==> config.mk <==
export PLATFORM = asap7
export DESIGN_NAME = pio_in_debounce_irq_flat
export DESIGN_NICKNAME = d
export VERILOG_FILES = /design/src/rtl/pio_in_debounce_irq_if.sv /design/src/rtl/pio_in_debounce_irq.sv /design/src/flat_wrapper.sv
export SDC_FILE = /design/constraint.sdc
export NUM_CORES = 1
export LEC_CHECK = 0
export BUFFER_PORTS_ARGS = -buffer_cell BUFx2_ASAP7_75t_R
export CAP_MARGIN = 25
export CORE_AREA = 1 1 18.6 11.8
export CORNER = BC
export DETAILED_ROUTE_END_ITERATION = 10
export DIE_AREA = 0 0 19.6 12.8
export GPL_TIMING_DRIVEN = 0
export HOLD_SLACK_MARGIN = 10.0
export MAX_ROUTING_LAYER = M5
export PLACE_DENSITY = 0.72
export SLEW_MARGIN = 10
export SYNTH_ARGS = -nofsm -noshare
export SYNTH_HDL_FRONTEND = slang
export SYNTH_SLANG_ARGS = --single-unit
export TNS_END_PERCENT = 100
==> constraint.sdc <==
# times in ps, capacitances in fF
create_clock -name clk -period 180 [get_ports clk]
set_clock_uncertainty 5 [all_clocks]
set_input_delay 27 -clock clk [delete_from_list [all_inputs] [get_ports clk]]
set_output_delay 27 -clock clk [all_outputs]
set_load 2 [all_outputs]
==> src/rtl/pio_in_debounce_irq_if.sv <==
// pio_in_debounce_irq_if: word-addressed Avalon-MM slave bus of the input PIO
interface pio_in_debounce_irq_if;
  logic [1:0]  address;
  logic        read;
  logic        write;
  logic [31:0] writedata;
  logic [31:0] readdata;
  modport master (output address, read, write, writedata, input readdata);
  modport slave  (input address, read, write, writedata, output readdata);
endinterface

==> src/rtl/pio_in_debounce_irq.sv <==
// pio_in_debounce_irq: debounced Avalon-MM input PIO with edge capture and level irq
module pio_in_debounce_irq #(
  parameter int WIDTH           = 4,
  parameter int DEBOUNCE_CYCLES = 50000,
  parameter int SYNC_STAGES     = 2
) (
  input  logic                  clk,
  input  logic                  reset,
  pio_in_debounce_irq_if.slave  bus,
  input  logic [WIDTH-1:0]      in_port,
  output logic                  irq
);
  localparam int CW = $clog2(DEBOUNCE_CYCLES + 1);
  localparam logic [CW-1:0] LAST = CW'(DEBOUNCE_CYCLES - 1);
  logic [SYNC_STAGES-1:0][WIDTH-1:0] sync_q;
  logic [WIDTH-1:0][CW-1:0] cnt_q, cnt_d;
  logic [WIDTH-1:0] s, commit, set, clr;
  logic [WIDTH-1:0] deb_q, deb_d, mask_q, mask_d, edgecap_q, edgecap_d;
  logic [1:0] mode_q, mode_d;
  logic [31:0] readdata_q, readdata_d, rd_mux;
  logic wr_mode, wr_mask, wr_ecap;
  assign s = sync_q[SYNC_STAGES-1];
  // any sample equal to deb restarts the count, so only a full stable run commits
  always_comb begin
    for (int i = 0; i < WIDTH; i++) begin
      commit[i] = s[i] != deb_q[i] && cnt_q[i] == LAST;
      cnt_d[i]  = (s[i] == deb_q[i] || commit[i]) ? '0 : cnt_q[i] + CW'(1);
    end
  end
  assign wr_mode   = bus.write && bus.address == 2'd1;
  assign wr_mask   = bus.write && bus.address == 2'd2;
  assign wr_ecap   = bus.write && bus.address == 2'd3;
  assign deb_d     = deb_q ^ commit;
  assign set       = commit & ((s & {WIDTH{mode_q[0]}}) | (~s & {WIDTH{mode_q[1]}}));
  assign clr       = wr_ecap ? bus.writedata[WIDTH-1:0] : '0;
  assign edgecap_d = (edgecap_q & ~clr) | set;
  assign mode_d    = wr_mode ? bus.writedata[1:0] : mode_q;
  assign mask_d    = wr_mask ? bus.writedata[WIDTH-1:0] : mask_q;
  assign rd_mux    = bus.address == 2'd0 ? 32'(deb_q) :
                     bus.address == 2'd1 ? 32'(mode_q) :
                     bus.address == 2'd2 ? 32'(mask_q) : 32'(edgecap_q);
  assign readdata_d   = bus.read ? rd_mux : readdata_q;
  assign bus.readdata = readdata_q;
  assign irq          = |(edgecap_q & mask_q);
  always_ff @(posedge clk or posedge reset) begin
    if (reset) begin
      sync_q     <= '0;
      cnt_q      <= '0;
      deb_q      <= '0;
      mode_q     <= '0;
      mask_q     <= '0;
      edgecap_q  <= '0;
      readdata_q <= '0;
    end else begin
      sync_q     <= {sync_q[SYNC_STAGES-2:0], in_port};
      cnt_q      <= cnt_d;
      deb_q      <= deb_d;
      mode_q     <= mode_d;
      mask_q     <= mask_d;
      edgecap_q  <= edgecap_d;
      readdata_q <= readdata_d;
    end
  end
endmodule
==> src/flat_wrapper.sv <==
// flat-port wrapper written by rule: the top's interface ports become plain ports
module pio_in_debounce_irq_flat 
#(
  parameter int WIDTH           = 4,
  parameter int DEBOUNCE_CYCLES = 50000,
  parameter int SYNC_STAGES     = 2
)
  (clk, reset, in_port, irq, bus_address, bus_read, bus_write, bus_writedata, bus_readdata);
  pio_in_debounce_irq_if bus_i ();
  input  logic clk;
  input  logic reset;
  input  logic [WIDTH-1:0] in_port;
  output logic irq;
  input wire logic [$bits(bus_i.address)-1:0] bus_address;
  input wire logic [$bits(bus_i.read)-1:0] bus_read;
  input wire logic [$bits(bus_i.write)-1:0] bus_write;
  input wire logic [$bits(bus_i.writedata)-1:0] bus_writedata;
  output wire logic [$bits(bus_i.readdata)-1:0] bus_readdata;
  assign bus_i.address = bus_address;
  assign bus_i.read = bus_read;
  assign bus_i.write = bus_write;
  assign bus_i.writedata = bus_writedata;
  assign bus_readdata = bus_i.readdata;
  pio_in_debounce_irq #(.WIDTH(WIDTH), .DEBOUNCE_CYCLES(DEBOUNCE_CYCLES), .SYNC_STAGES(SYNC_STAGES)) u_core (.clk(clk), .reset(reset), .bus(bus_i), .in_port(in_port), .irq(irq));
endmodule
# After elaboration in Yosys (flattened, before gate mapping)
# Index checks and enable logic that the tools add are counted.
[op_classes]
addsub = 4
eq_ne = 15
mux = 8
bitwise = 10
reduce_logical = 13
[ops]
columns = ["cell", "n"]
rows = [
  ["16-bit by 1-bit adder with 16-bit output (second input constant)", 4],
  ["16-bit equality test (second input constant)", 4],
  ["16-bit two-way mux", 4],
  ["32-bit two-way mux", 2],
  ["4-bit bitwise AND", 5],
  ["4-bit two-way mux", 2],
  ["4-bit NOT", 2],
  ["4-bit OR", 2],
  ["1-bit logical AND", 7],
  ["1-bit equality test", 4],
  ["2-bit equality test (second input constant)", 2],
  ["1-bit logical OR", 4],
  ["1-bit inequality test", 4],
  ["4-bit OR reduction", 1],
  ["4-bit XOR", 1],
  ["2-bit by 1-bit equality test with 1-bit output (second input constant)", 1],
  ["2-bit logical NOT", 1],
]
[totals]
ff_bits = 118
inputBits = 42
output_inout_bits = 33

# Longest topological paths before layout
# Gate-level depths: netlist of run 1.
[depth]
ltp_word = 6
depth_mapped = 6
ltp_nobuf = 4

# Least setup slack after synthesis of run 1
# Ideal clock, no wire load.
[synth_path]
kind = "reg-to-reg"
startpoint = "register u_core.cnt_q[48] (netlist bit)"
endpoint = "register u_core.cnt_q[59] (netlist bit)"
setup_ps = 14.8
arrival_time_ps = 181.5
required_time_ps = 160.2
path_slack_ps = -21.3
path_stages_with_launch = 5
n_path_buf = 0
cell_sequence = "DFFASRHQNx1 > OR5x1 > OR5x1 > XNOR2x2 > AND3x2"
[synth_lines]
columns = ["item", "line", "rtl"]
rows = [
  ["from (decl)", "pio_in_debounce_irq.sv:16", "logic [WIDTH-1:0][CW-1:0] cnt_q, cnt_d;"],
  ["from (signal assigned)", "pio_in_debounce_irq.sv:56", "cnt_q <= cnt_d;"],
]

==> results of run 1 <==
==> tightest hold or removal path, delay by kind of cell <==
| kind | cells | cell delay, ps |
|---|---|---|
| AO/OA/AOI/OAI | 1 | 12 |
| buffers and inverters | 2 | 23 |
| AND/OR/NAND/NOR | 1 | 18 |
==> worst max path at each step <==
stage	startpoint	to	slack [ps]
after global routing	u_core.cnt_q[50]$_DFF_PP0_	u_core.cnt_q[59]$_DFF_PP0_	-21
after floorplan	u_core.cnt_q[48]$_DFF_PP0_	u_core.cnt_q[59]$_DFF_PP0_	-21
after global placement	u_core.cnt_q[52]$_DFF_PP0_	u_core.cnt_q[59]$_DFF_PP0_	-30
after detailed placement	u_core.cnt_q[48]$_DFF_PP0_	u_core.cnt_q[59]$_DFF_PP0_	-31
after CTS	u_core.cnt_q[52]$_DFF_PP0_	u_core.cnt_q[59]$_DFF_PP0_	-19
final	u_core.cnt_q[49]$_DFF_PP0_	u_core.cnt_q[59]$_DFF_PP0_	-19
==> logic make-up after synthesis <==
| kind of cell | after synthesis | share of synthesized area |
|---|---|---|
| other cells | 2 | 0.001260 |
| buf+inv | 104 | 0.08631 |
| simple gates | 189 | 0.2572 |
| flops | 90 | 0.4914 |
| compound gates | 67 | 0.1102 |
| xor+xnor | 23 | 0.05355 |
==> area by class of cell <==
cell class                 instances  area (µm²)  area share
inverter                          60       2.654     0.02973
sequential                        90       34.12      0.3822
buffer                            43       3.587     0.04018
multi-input combinational        279       29.67      0.3324
tap                               78       2.274     0.02548
clock buffer                      13       1.473     0.01650
clock inverter                     3      0.2624    0.002940
timing repair buffer             116       10.06      0.1127
tie                              118       5.161     0.05782
==> cell usage after synthesis, drive strengths merged <==
cell       instances
BUF               44
OR2               10
OAI21             27
AND3              35
AO21              11
AND5               3
NOR3               1
DFFASRHQN         90
AO222              2
TIELO              1
AND4              26
AO221              3
OA211              5
INV               60
AND2              13
OA21              12
TIEHI              1
OR3               29
OA31               1
XOR2               9
NAND2             30
AOI21              5
OR4               31
OAI22              1
OR5                7
XNOR2             14
NOR2               4
==> registers in the layout (all words and copies together) (netlist names) <==
| register | flops |
|---|---|
| u_core.mode_q | 2 |
| u_core.deb_q | 4 |
| u_core.mask_q | 4 |
| u_core.edgecap_q | 4 |
| u_core.cnt_q | 64 |
| u_core.s | 4 |
| u_core.sync_q | 4 |
| u_core.bus.readdata | 4 |
==> through the flow <==
| stage | setup TNS [ps] | setup WS, ps |
|---|---|---|
| after global routing | -330.3 | -20.98 |
| final | -227.7 | -18.60 |
| after detailed placement | -695.0 | -30.74 |
| after floorplan | -214.0 | -21.16 |
| after global placement | -602.8 | -29.72 |
| after CTS | -118.7 | -18.53 |
==> power by group <==
part | switching [mW] | leakage, nW | internal (mW)
Sequential | 0.0186 | 9.43 | 0.496
Combinational | 0.123 | 37.2 | 0.119
Clock | 0.259 | 1.35 | 0.207
==> what timing repair did <==
action / CTS / global route
hold endpoints to repair: 35 / 0
setup buffers: 46 / 15
endpoints found under the setup margin: 60 / 58
gates cloned: 2 / 0
gates resized for setup: 10 / 2
hold buffers: 34 / 0
pin swaps: 16 / 17
==> routing by layer <==
layer	track usage	up-vias
M1	-	1979
M2	0.1597	2876
M3	0.1329	310
M4	0.01895	44
M5	0.01395	0
M6	-	0
M7	-	-
==> flow_summary.yaml, run 1 <==
power:
  power_mw: 1.222
  p_leak_nw: 48.02
  p_per_area_mw_per_mm2: 13690
  peakVddDrop_v: 0.004583
yosys:
  synth_area_leader_cell: "DFFASRHQNx1"
  synth_top_cell_area_share: 0.4914
  synth.distinct_cells: 35
  ys_seq_area_frac: 0.4914
  synth_area_leaders: "DFFASRHQNx1 (49%), OAI21x1 (4.5%), OR4x1 (4.4%)"
  yosysWarningCount: 1
  syn_inst: 475
  avgSynthCellArea_um2: 0.1462
  ys_ff_latch: 90
  mappedNetlistArea_um2: 69.43
detailed_routing:
  ant_nets: 0
  routed-wl-m3_um: 667
  drc: 0
  vias: 5209
  wl_m4_um: 112
  wire_per_inst_um: 1.705
  drt_pass1_iterations: 4
  drt-m2-wl_um: 551
  routed_wirelength_mm: 1.364
  top_layer: "M5"
  first_iter_violations: 140
  vias_per_cell: 6.511
cts:
  cts_tree: "done"
  cts-root-buf: "BUFx4"
  insertion_delay_ps: 50
  h-tree-depth: 3
  numCtsBuffers: 9
  cts_sinks: 90
  clk_pin_slew_worst_paths_ps: 22
  clk_path_buf_depth: 2
timing:
  whs_ps: 12.98
  tightest_slew_ps: 56.37
  fin_crit_sh: 1.103
  clock.fmax_mhz: 5035
  rsz0062_at_grt: "true"
  setup_ws_ps: -18.60
  fin_crit_ps: 198.6
  finalSetupViolCount: 38
  finalHoldViolCount: 0
  relSlewSlack: 0.8238
  drv_slew: 0
floorplanning:
  die_w_um: 19.60
  die_y_um: 12.80
  die_area_um2: 250.9
  io-pin-count: 75
  rows: 39
  core_area_um2: 184.8
  floorplan.initialDensity: 0.3757
place:
  place.port_buffers: 17
  dpl_cell_area_um2: 79.26
  dp_cells: 688
  gp_congestion: 0.6286
  place_hpwl_um: 932.5
critical_path:
  cp_data_arrival_time_ps: 231
  path_cells: "OR5x1, OR5x1, XNOR2x2, AND3x2"
  endpoint_kind: "register"
  worstReg2RegStart: "u_core.cnt_q[49]$_DFF_PP0_"
  crit_buf_inv: 0
  crit_type: "reg -> reg"
  cpMostUsedCell: "OR5x1"
  slowest_stage: "OR5x1"
  path_depth: 4
  slowest_delay_ps: 47
  path_max_fanout: 6
  cp.required_ps: 213
  r2r_end: "u_core.cnt_q[59]$_DFF_PP0_"
  r2r_cells: 4
  path_delay_family: "simple AND/OR/NAND/NOR gates"
  crit_path_start_kind: "register"
  r2r_slack_ps: -19
global_route:
  grt_pass1_vias: 4845
  grt_max_degree: 39
  grt_pass1_wl_mm: 2.220
  track_usage: 0.08695
  grt-ovfl-total: 0
cells_and_area:
  fin_area_um2: 89.26
  diodes: 0
  final_cells: 800
  nNetsFinal: 759
  n_fill_cell: 940
  final_util: 0.4830
  final_cell_mix: "DFFASRHQNx1 (90), TIEHIx1 (90), BUFx2 (86)"
  drive_gt1_frac: 0.3490
  area_delta_synth_final_pct: 28.56
status:
  violations: "setup timing"
  outcome: "finished with violations"
min_path:
  hp-start: "bus_writedata[1]"
  hold_end: "u_core.mode_q[1]$_DFFE_PP0P_"
  hold_class: "in -> reg"
  holdPathStages: 4
run:
  max_cap_viol_count: 0
Power figures use the tool's default switching activity.
==> inputs of run 2 (changes only) <==
--- a/config.mk
+++ b/config.mk
@@ -5,16 +5,17 @@
 export SDC_FILE = /design/constraint.sdc
 export NUM_CORES = 1
 export LEC_CHECK = 0
+export ABC_AREA = 1
 export BUFFER_PORTS_ARGS = -buffer_cell BUFx2_ASAP7_75t_R
 export CAP_MARGIN = 25
-export CORE_AREA = 1 1 18.6 11.8
+export CORE_AREA = 1 1 20 12.6
 export CORNER = BC
 export DETAILED_ROUTE_END_ITERATION = 10
-export DIE_AREA = 0 0 19.6 12.8
+export DIE_AREA = 0 0 21 13.6
 export GPL_TIMING_DRIVEN = 0
 export HOLD_SLACK_MARGIN = 10.0
 export MAX_ROUTING_LAYER = M5
-export PLACE_DENSITY = 0.72
+export PLACE_DENSITY = 0.71
 export SLEW_MARGIN = 10
 export SYNTH_ARGS = -nofsm -noshare
 export SYNTH_HDL_FRONTEND = slang
==> flow_summary.yaml, run 2 <==
power:
  power_mw: 1.200
  peakVddDrop_v: 0.004320
  p_leak_nw: 52.21
  p_per_area_mw_per_mm2: 11930
detailed_routing:
  first_iter_violations: 69
  vias_per_cell: 5.790
  ant_nets: 0
  drc: 0
  routed_wirelength_mm: 1.395
  drt_pass1_iterations: 4
  wire_per_inst_um: 1.536
  vias: 5257
cells_and_area:
  diodes: 0
  final_cell_mix: "NOR2x1 (111), DFFASRHQNx1 (90), TIEHIx1 (90)"
  drive_gt1_frac: 0.3228
  top_register: "u_core.cnt_q"
  n_fill_cell: 1078
  seqCellArea_um2: 34.12
  final_cells: 908
  final_common_cell: "NOR2x1"
  largest_reg_flops: 64
  nNetsFinal: 862
  fin_area_um2: 100.5
  area_delta_synth_final_pct: 24.61
  multi_input_area_um2: 40.04
yosys:
  synth_area_leaders: "DFFASRHQNx1 (42%), NOR2x1 (12%), NAND2x1 (7.2%)"
  synth_area_leader_cell: "DFFASRHQNx1"
  yosysWarningCount: 1
  synth_top_cell_area_share: 0.4228
  yosysMostFrequentCell: "NOR2x1"
  syn_inst: 570
  mappedNetlistArea_um2: 80.69
  synth.distinct_cells: 30
  netlist_top_cells_count: "NOR2x1 (112), DFFASRHQNx1 (90), INVx1 (74)"
  ys_seq_area_frac: 0.4228
  synth_ff_type: "DFFASRHQNx1"
  avgSynthCellArea_um2: 0.1416
  ys_ff_latch: 90
  async_reset_ff_frac: 1.000
cts:
  numCtsBuffers: 9
  insertion_delay_ps: 50
  cts_sinks: 90
  clk_path_buf_depth: 2
  cts_tree: "done"
  h-tree-depth: 3
  clk_pin_slew_worst_paths_ps: 21
  cts-root-buf: "BUFx4"
critical_path:
  cp.required_ps: 148
  slowest_delay_ps: 47
  endpoint_kind: "output pin"
  path_cells: "INVx1, AO22x1, AO221x1, BUFx3"
  path_max_fanout: 2
  crit_type: "reg -> out"
  crit_path_start_kind: "register"
  slowest_stage: "DFFASRHQNx1"
  cp_data_arrival_time_ps: 165
place:
  place_hpwl_mm: 1.004
  gp_congestion: 0.5914
  place_ws_ps: -19.09
  dp_cells: 789
  place.port_buffers: 17
  dpl_cell_area_um2: 90.16
timing:
  finalSetupViolCount: 1
  finalHoldViolCount: 0
  setup-tns-final_ps: -17.28
  relSlewSlack: 0.8212
  drv_slew: 0
  clock.fmax_mhz: 5069
  fin_crit_sh: 1.096
  setup_ws_ps: -17.28
  tightest_slew_ps: 57.21
  rsz0062_at_grt: "true"
  fin_crit_ps: 197.3
floorplanning:
  core_area_um2: 214.9
  die_y_um: 13.60
  io-pin-count: 75
  floorplan.initialDensity: 0.3754
  rows: 42
  die_area_um2: 285.6
  die_w_um: 21
global_route:
  track_usage: 0.07869
  grt_pass1_vias: 4689
  grt_pass1_wl_mm: 2.200
  grt_max_degree: 38
  grt-ovfl-total: 0
min_path:
  hold_class: "in -> reg"
status:
  violations: "setup timing"
  outcome: "finished with violations"
run:
  max_cap_viol_count: 0
run 2: cell count changes after synthesis, sizes merged, moves of 10 or more:
cell and change:
NOR2 +115, NAND2 +40, OR4 -31, OR3 -29, XOR2 +25, AND4 -23
AND3 -18, NAND3 +18, INV +17, AOI21 +11, OR2 -10
run 2: cell families after synthesis:
| kind of cell | Yosys count | synth area share |
|---|---|---|
| simple gates | 247 | 0.3048 |
| buf+inv | 116 | 0.08204 |
| flops | 90 | 0.4228 |
| compound gates | 67 | 0.09378 |
| xor+xnor | 48 | 0.09541 |
| other cells | 2 | 0.001084 |
run 2: final timing paths:
kind	start	end	slack (ps)	cells past startpoint
min in group asynchronous	reset	u_core.cnt_q[12]$_DFF_PP0_	23	6
max in group asynchronous	reset	u_core.cnt_q[62]$_DFF_PP0_	91	7
worst max-delay path	u_core.mask_q[0]$_DFFE_PP0P_	irq	-17	4
worst min-delay path	bus_read	u_core.bus.readdata[0]$_DFFE_PP0P_	11	5
worst max register to register	u_core.cnt_q[33]$_DFF_PP0_	u_core.cnt_q[39]$_DFF_PP0_	1	7
worst min register to register	u_core.sync_q[3]$_DFF_PP0_	u_core.s[3]$_DFF_PP0_	24	1
run 2: worst max-delay path, delay by kind of cell (launching register included):
| kind | cells | cell delay [ps] |
|---|---|---|
| flops | 1 | 47 |
| compound gates | 2 | 43 |
| buf+inv | 2 | 26 |
run 2: layer usage:
metal | wire length [µm] | track usage | vias to the layer above
M5 | 36 | 0.01253 | 0
M6 | 0 | - | 0
M4 | 102 | 0.02124 | 46
M1 | - | - | 2104
M7 | 0 | - | -
M3 | 602 | 0.1020 | 228
M2 | 653 | 0.1621 | 2879
run 2: metrics by stage:
step	util	hold slack (ps)
floorplan	-	12.03
global placement	0.4165	23.15
detailed placement	0.4195	23.17
CTS	0.4470	10.65
global route	0.4678	9.994
finish	0.4678	11.48
run 2: report_power, final:
part	leakage (nW)	total, mW	switching, mW	internal (mW)
Clock	1.19	0.440	0.262	0.178
Combinational	41.6	0.247	0.133	0.114
Sequential	9.38	0.513	0.0208	0.492
Total	52.2	1.20	0.416	0.784
run 2: final cells by class:
class,count,area share
clock buffer,11,0.01218
multi-input combinational,362,0.3982
inverter,77,0.03480
buffer,39,0.03132
tap,84,0.02436
sequential,90,0.3393
timing repair buffer,123,0.1053
clock inverter,4,0.003190
tie,118,0.05133
run 2: timing repair:
item / 4_1_cts / 5_1_grt
setup endpoints to repair: 44 / 55
hold endpoints to repair: 36 / 0
resized for setup: 2 / 5
pin swaps: 4 / 17
hold buffers: 36 / 0
setup buffers: 19 / 47
cloned: 0 / 2
==> inputs of run 3 (changes only) <==
--- a/config.mk
+++ b/config.mk
@@ -8,6 +8,8 @@
 export ABC_AREA = 1
 export BUFFER_PORTS_ARGS = -buffer_cell BUFx2_ASAP7_75t_R
 export CAP_MARGIN = 25
+export CELL_PAD_IN_SITES_DETAIL_PLACEMENT = 0
+export CELL_PAD_IN_SITES_GLOBAL_PLACEMENT = 1
 export CORE_AREA = 1 1 20 12.6
 export CORNER = BC
 export DETAILED_ROUTE_END_ITERATION = 10
@@ -15,7 +17,7 @@
 export GPL_TIMING_DRIVEN = 0
 export HOLD_SLACK_MARGIN = 10.0
 export MAX_ROUTING_LAYER = M5
-export PLACE_DENSITY = 0.71
+export PLACE_DENSITY = 0.82
 export SLEW_MARGIN = 10
 export SYNTH_ARGS = -nofsm -noshare
 export SYNTH_HDL_FRONTEND = slang
==> flow_summary.yaml, run 3 (synthesis results as in run 2) <==
timing:
  rsz0062_at_grt: "true"
  fin_crit_ps: 195.9
  fin_crit_sh: 1.088
  tightest_slew_ps: 57.53
  setup-tns-final_ps: -15.89
  finalHoldViolCount: 0
  finalSetupViolCount: 1
  whs_ps: 12.68
  clock.fmax_mhz: 5105
  drv_slew: 0
  relSlewSlack: 0.8202
  setup_ws_ps: -15.89
critical_path:
  crit_type: "reg -> out"
  path_max_fanout: 2
  cp.required_ps: 148
  path_delay_family: "flip-flops"
  cp_data_arrival_time_ps: 164
  endpoint_kind: "output pin"
  path_cells: "INVx1, AO22x1, AO221x1, BUFx3"
  r2r_slack_ps: 4
  crit_buf_inv: 2
  slowest_stage: "DFFASRHQNx1"
  slowest_delay_ps: 45
  crit_path_start_kind: "register"
place:
  gp_congestion: 0.5894
  dp_cells: 789
  place_ws_ps: -21.88
  place.port_buffers: 17
  dpl_cell_area_um2: 90.16
  place_hpwl_mm: 1.008
cells_and_area:
  final_util: 0.4727
  top_register: "u_core.cnt_q"
  largest_reg_flops: 64
  final_common_cell: "NOR2x1"
  seqCellArea_um2: 34.12
  multi_input_area_um2: 40.46
  final_cell_mix: "NOR2x1 (110), DFFASRHQNx1 (90), TIEHIx1 (90)"
  fin_area_um2: 101.6
  drive_gt1_frac: 0.3333
  area_delta_synth_final_pct: 25.91
  diodes: 0
  final_cells: 912
  n_fill_cell: 1095
  nNetsFinal: 865
detailed_routing:
  routed_wirelength_mm: 1.426
  drc: 0
  vias: 5277
  wl_m4_um: 100
  routed-wl-m3_um: 593
  wire_per_inst_um: 1.564
  drt-m2-wl_um: 692
  first_iter_violations: 175
  ant_nets: 0
  vias_per_cell: 5.786
  drt_pass1_iterations: 3
floorplanning:
  die_y_um: 13.60
  floorplan.initialDensity: 0.3754
  rows: 42
  die_area_um2: 285.6
  core_area_um2: 214.9
  die_w_um: 21
  io-pin-count: 75
cts:
  numCtsBuffers: 9
  cts-root-buf: "BUFx4"
  clk_pin_slew_worst_paths_ps: 20
  h-tree-depth: 3
  cts_sinks: 90
  clk_path_buf_depth: 2
  insertion_delay_ps: 50
  cts_tree: "done"
global_route:
  grt-ovfl-total: 0
  track_usage: 0.07874
  grt_max_degree: 35
  grt_pass1_wl_mm: 2.185
  grt_pass1_vias: 4577
power:
  p_leak_nw: 53.20
  p_per_area_mw_per_mm2: 12180
  peakVddDrop_v: 0.005352
  power_mw: 1.237
status:
  violations: "setup timing"
  outcome: "finished with violations"
run:
  max_cap_viol_count: 0
min_path:
  hold_class: "in -> reg"
==> run 3: changes by cell type in the layout (fill, tap and decap cells not counted), sizes merged <==
cell and change:
BUF +5, INV -1
==> run 3: worst register-to-register path, stage by stage, from the launching register on <==
cell and delay (ps):
DFFASRHQNx1 51, NOR2x2 16, NAND2x2 18, INVx2 11
NAND3x1 17, OAI21x1 16, BUFx3 21, NOR2x1 10
==> run 3: final cells by class <==
cell class,instances,area share
multi-input cells,362,0.3983
flip-flops and latches,90,0.3358
repair buffers,126,0.1085
tie cells,118,0.05080
inverters,77,0.03444
plain buffers,39,0.03100
well taps,84,0.02411
clock buffers,13,0.01449
clock inverters,3,0.002583
==> run 3: layer usage <==
metal,vias up,global-route usage,share of wire
M2,2901,0.1671,0.49
M3,217,0.09751,0.42
M5,0,0.01504,0.028
M1,2111,-,-
M4,48,0.01945,0.070
M7,-,-,0
M6,0,-,0
==> run 3: where the power goes <==
group	switching [mW]	internal (mW)	total, mW
combinational	0.135	0.118	0.253
clock	0.265	0.207	0.472
sequential	0.0202	0.492	0.512
total	0.420	0.817	1.24
==> run 3: timing repair <==
item                                   CTS  global route
setup endpoints to repair               43            55
setup buffers                           25            42
cloned                                   0             4
pin swaps                                5            15
hold buffers                            36             0
resized for setup                        2            15
endpoints found under the hold margin   41             0
==> run 3: worst paths after layout <==
path | depth (start not counted) | start | to
max | 4 | u_core.mask_q[0]$_DFFE_PP0P_ | irq
max reg2reg | 7 | u_core.cnt_q[0]$_DFF_PP0_ | u_core.cnt_q[9]$_DFF_PP0_
min reg2reg | 1 | u_core.sync_q[1]$_DFF_PP0_ | u_core.s[1]$_DFF_PP0_
min | 5 | bus_read | u_core.bus.readdata[0]$_DFFE_PP0P_
max in group asynchronous | 7 | reset | u_core.cnt_q[23]$_DFF_PP0_
min in group asynchronous | 5 | reset | u_core.cnt_q[12]$_DFF_PP0_
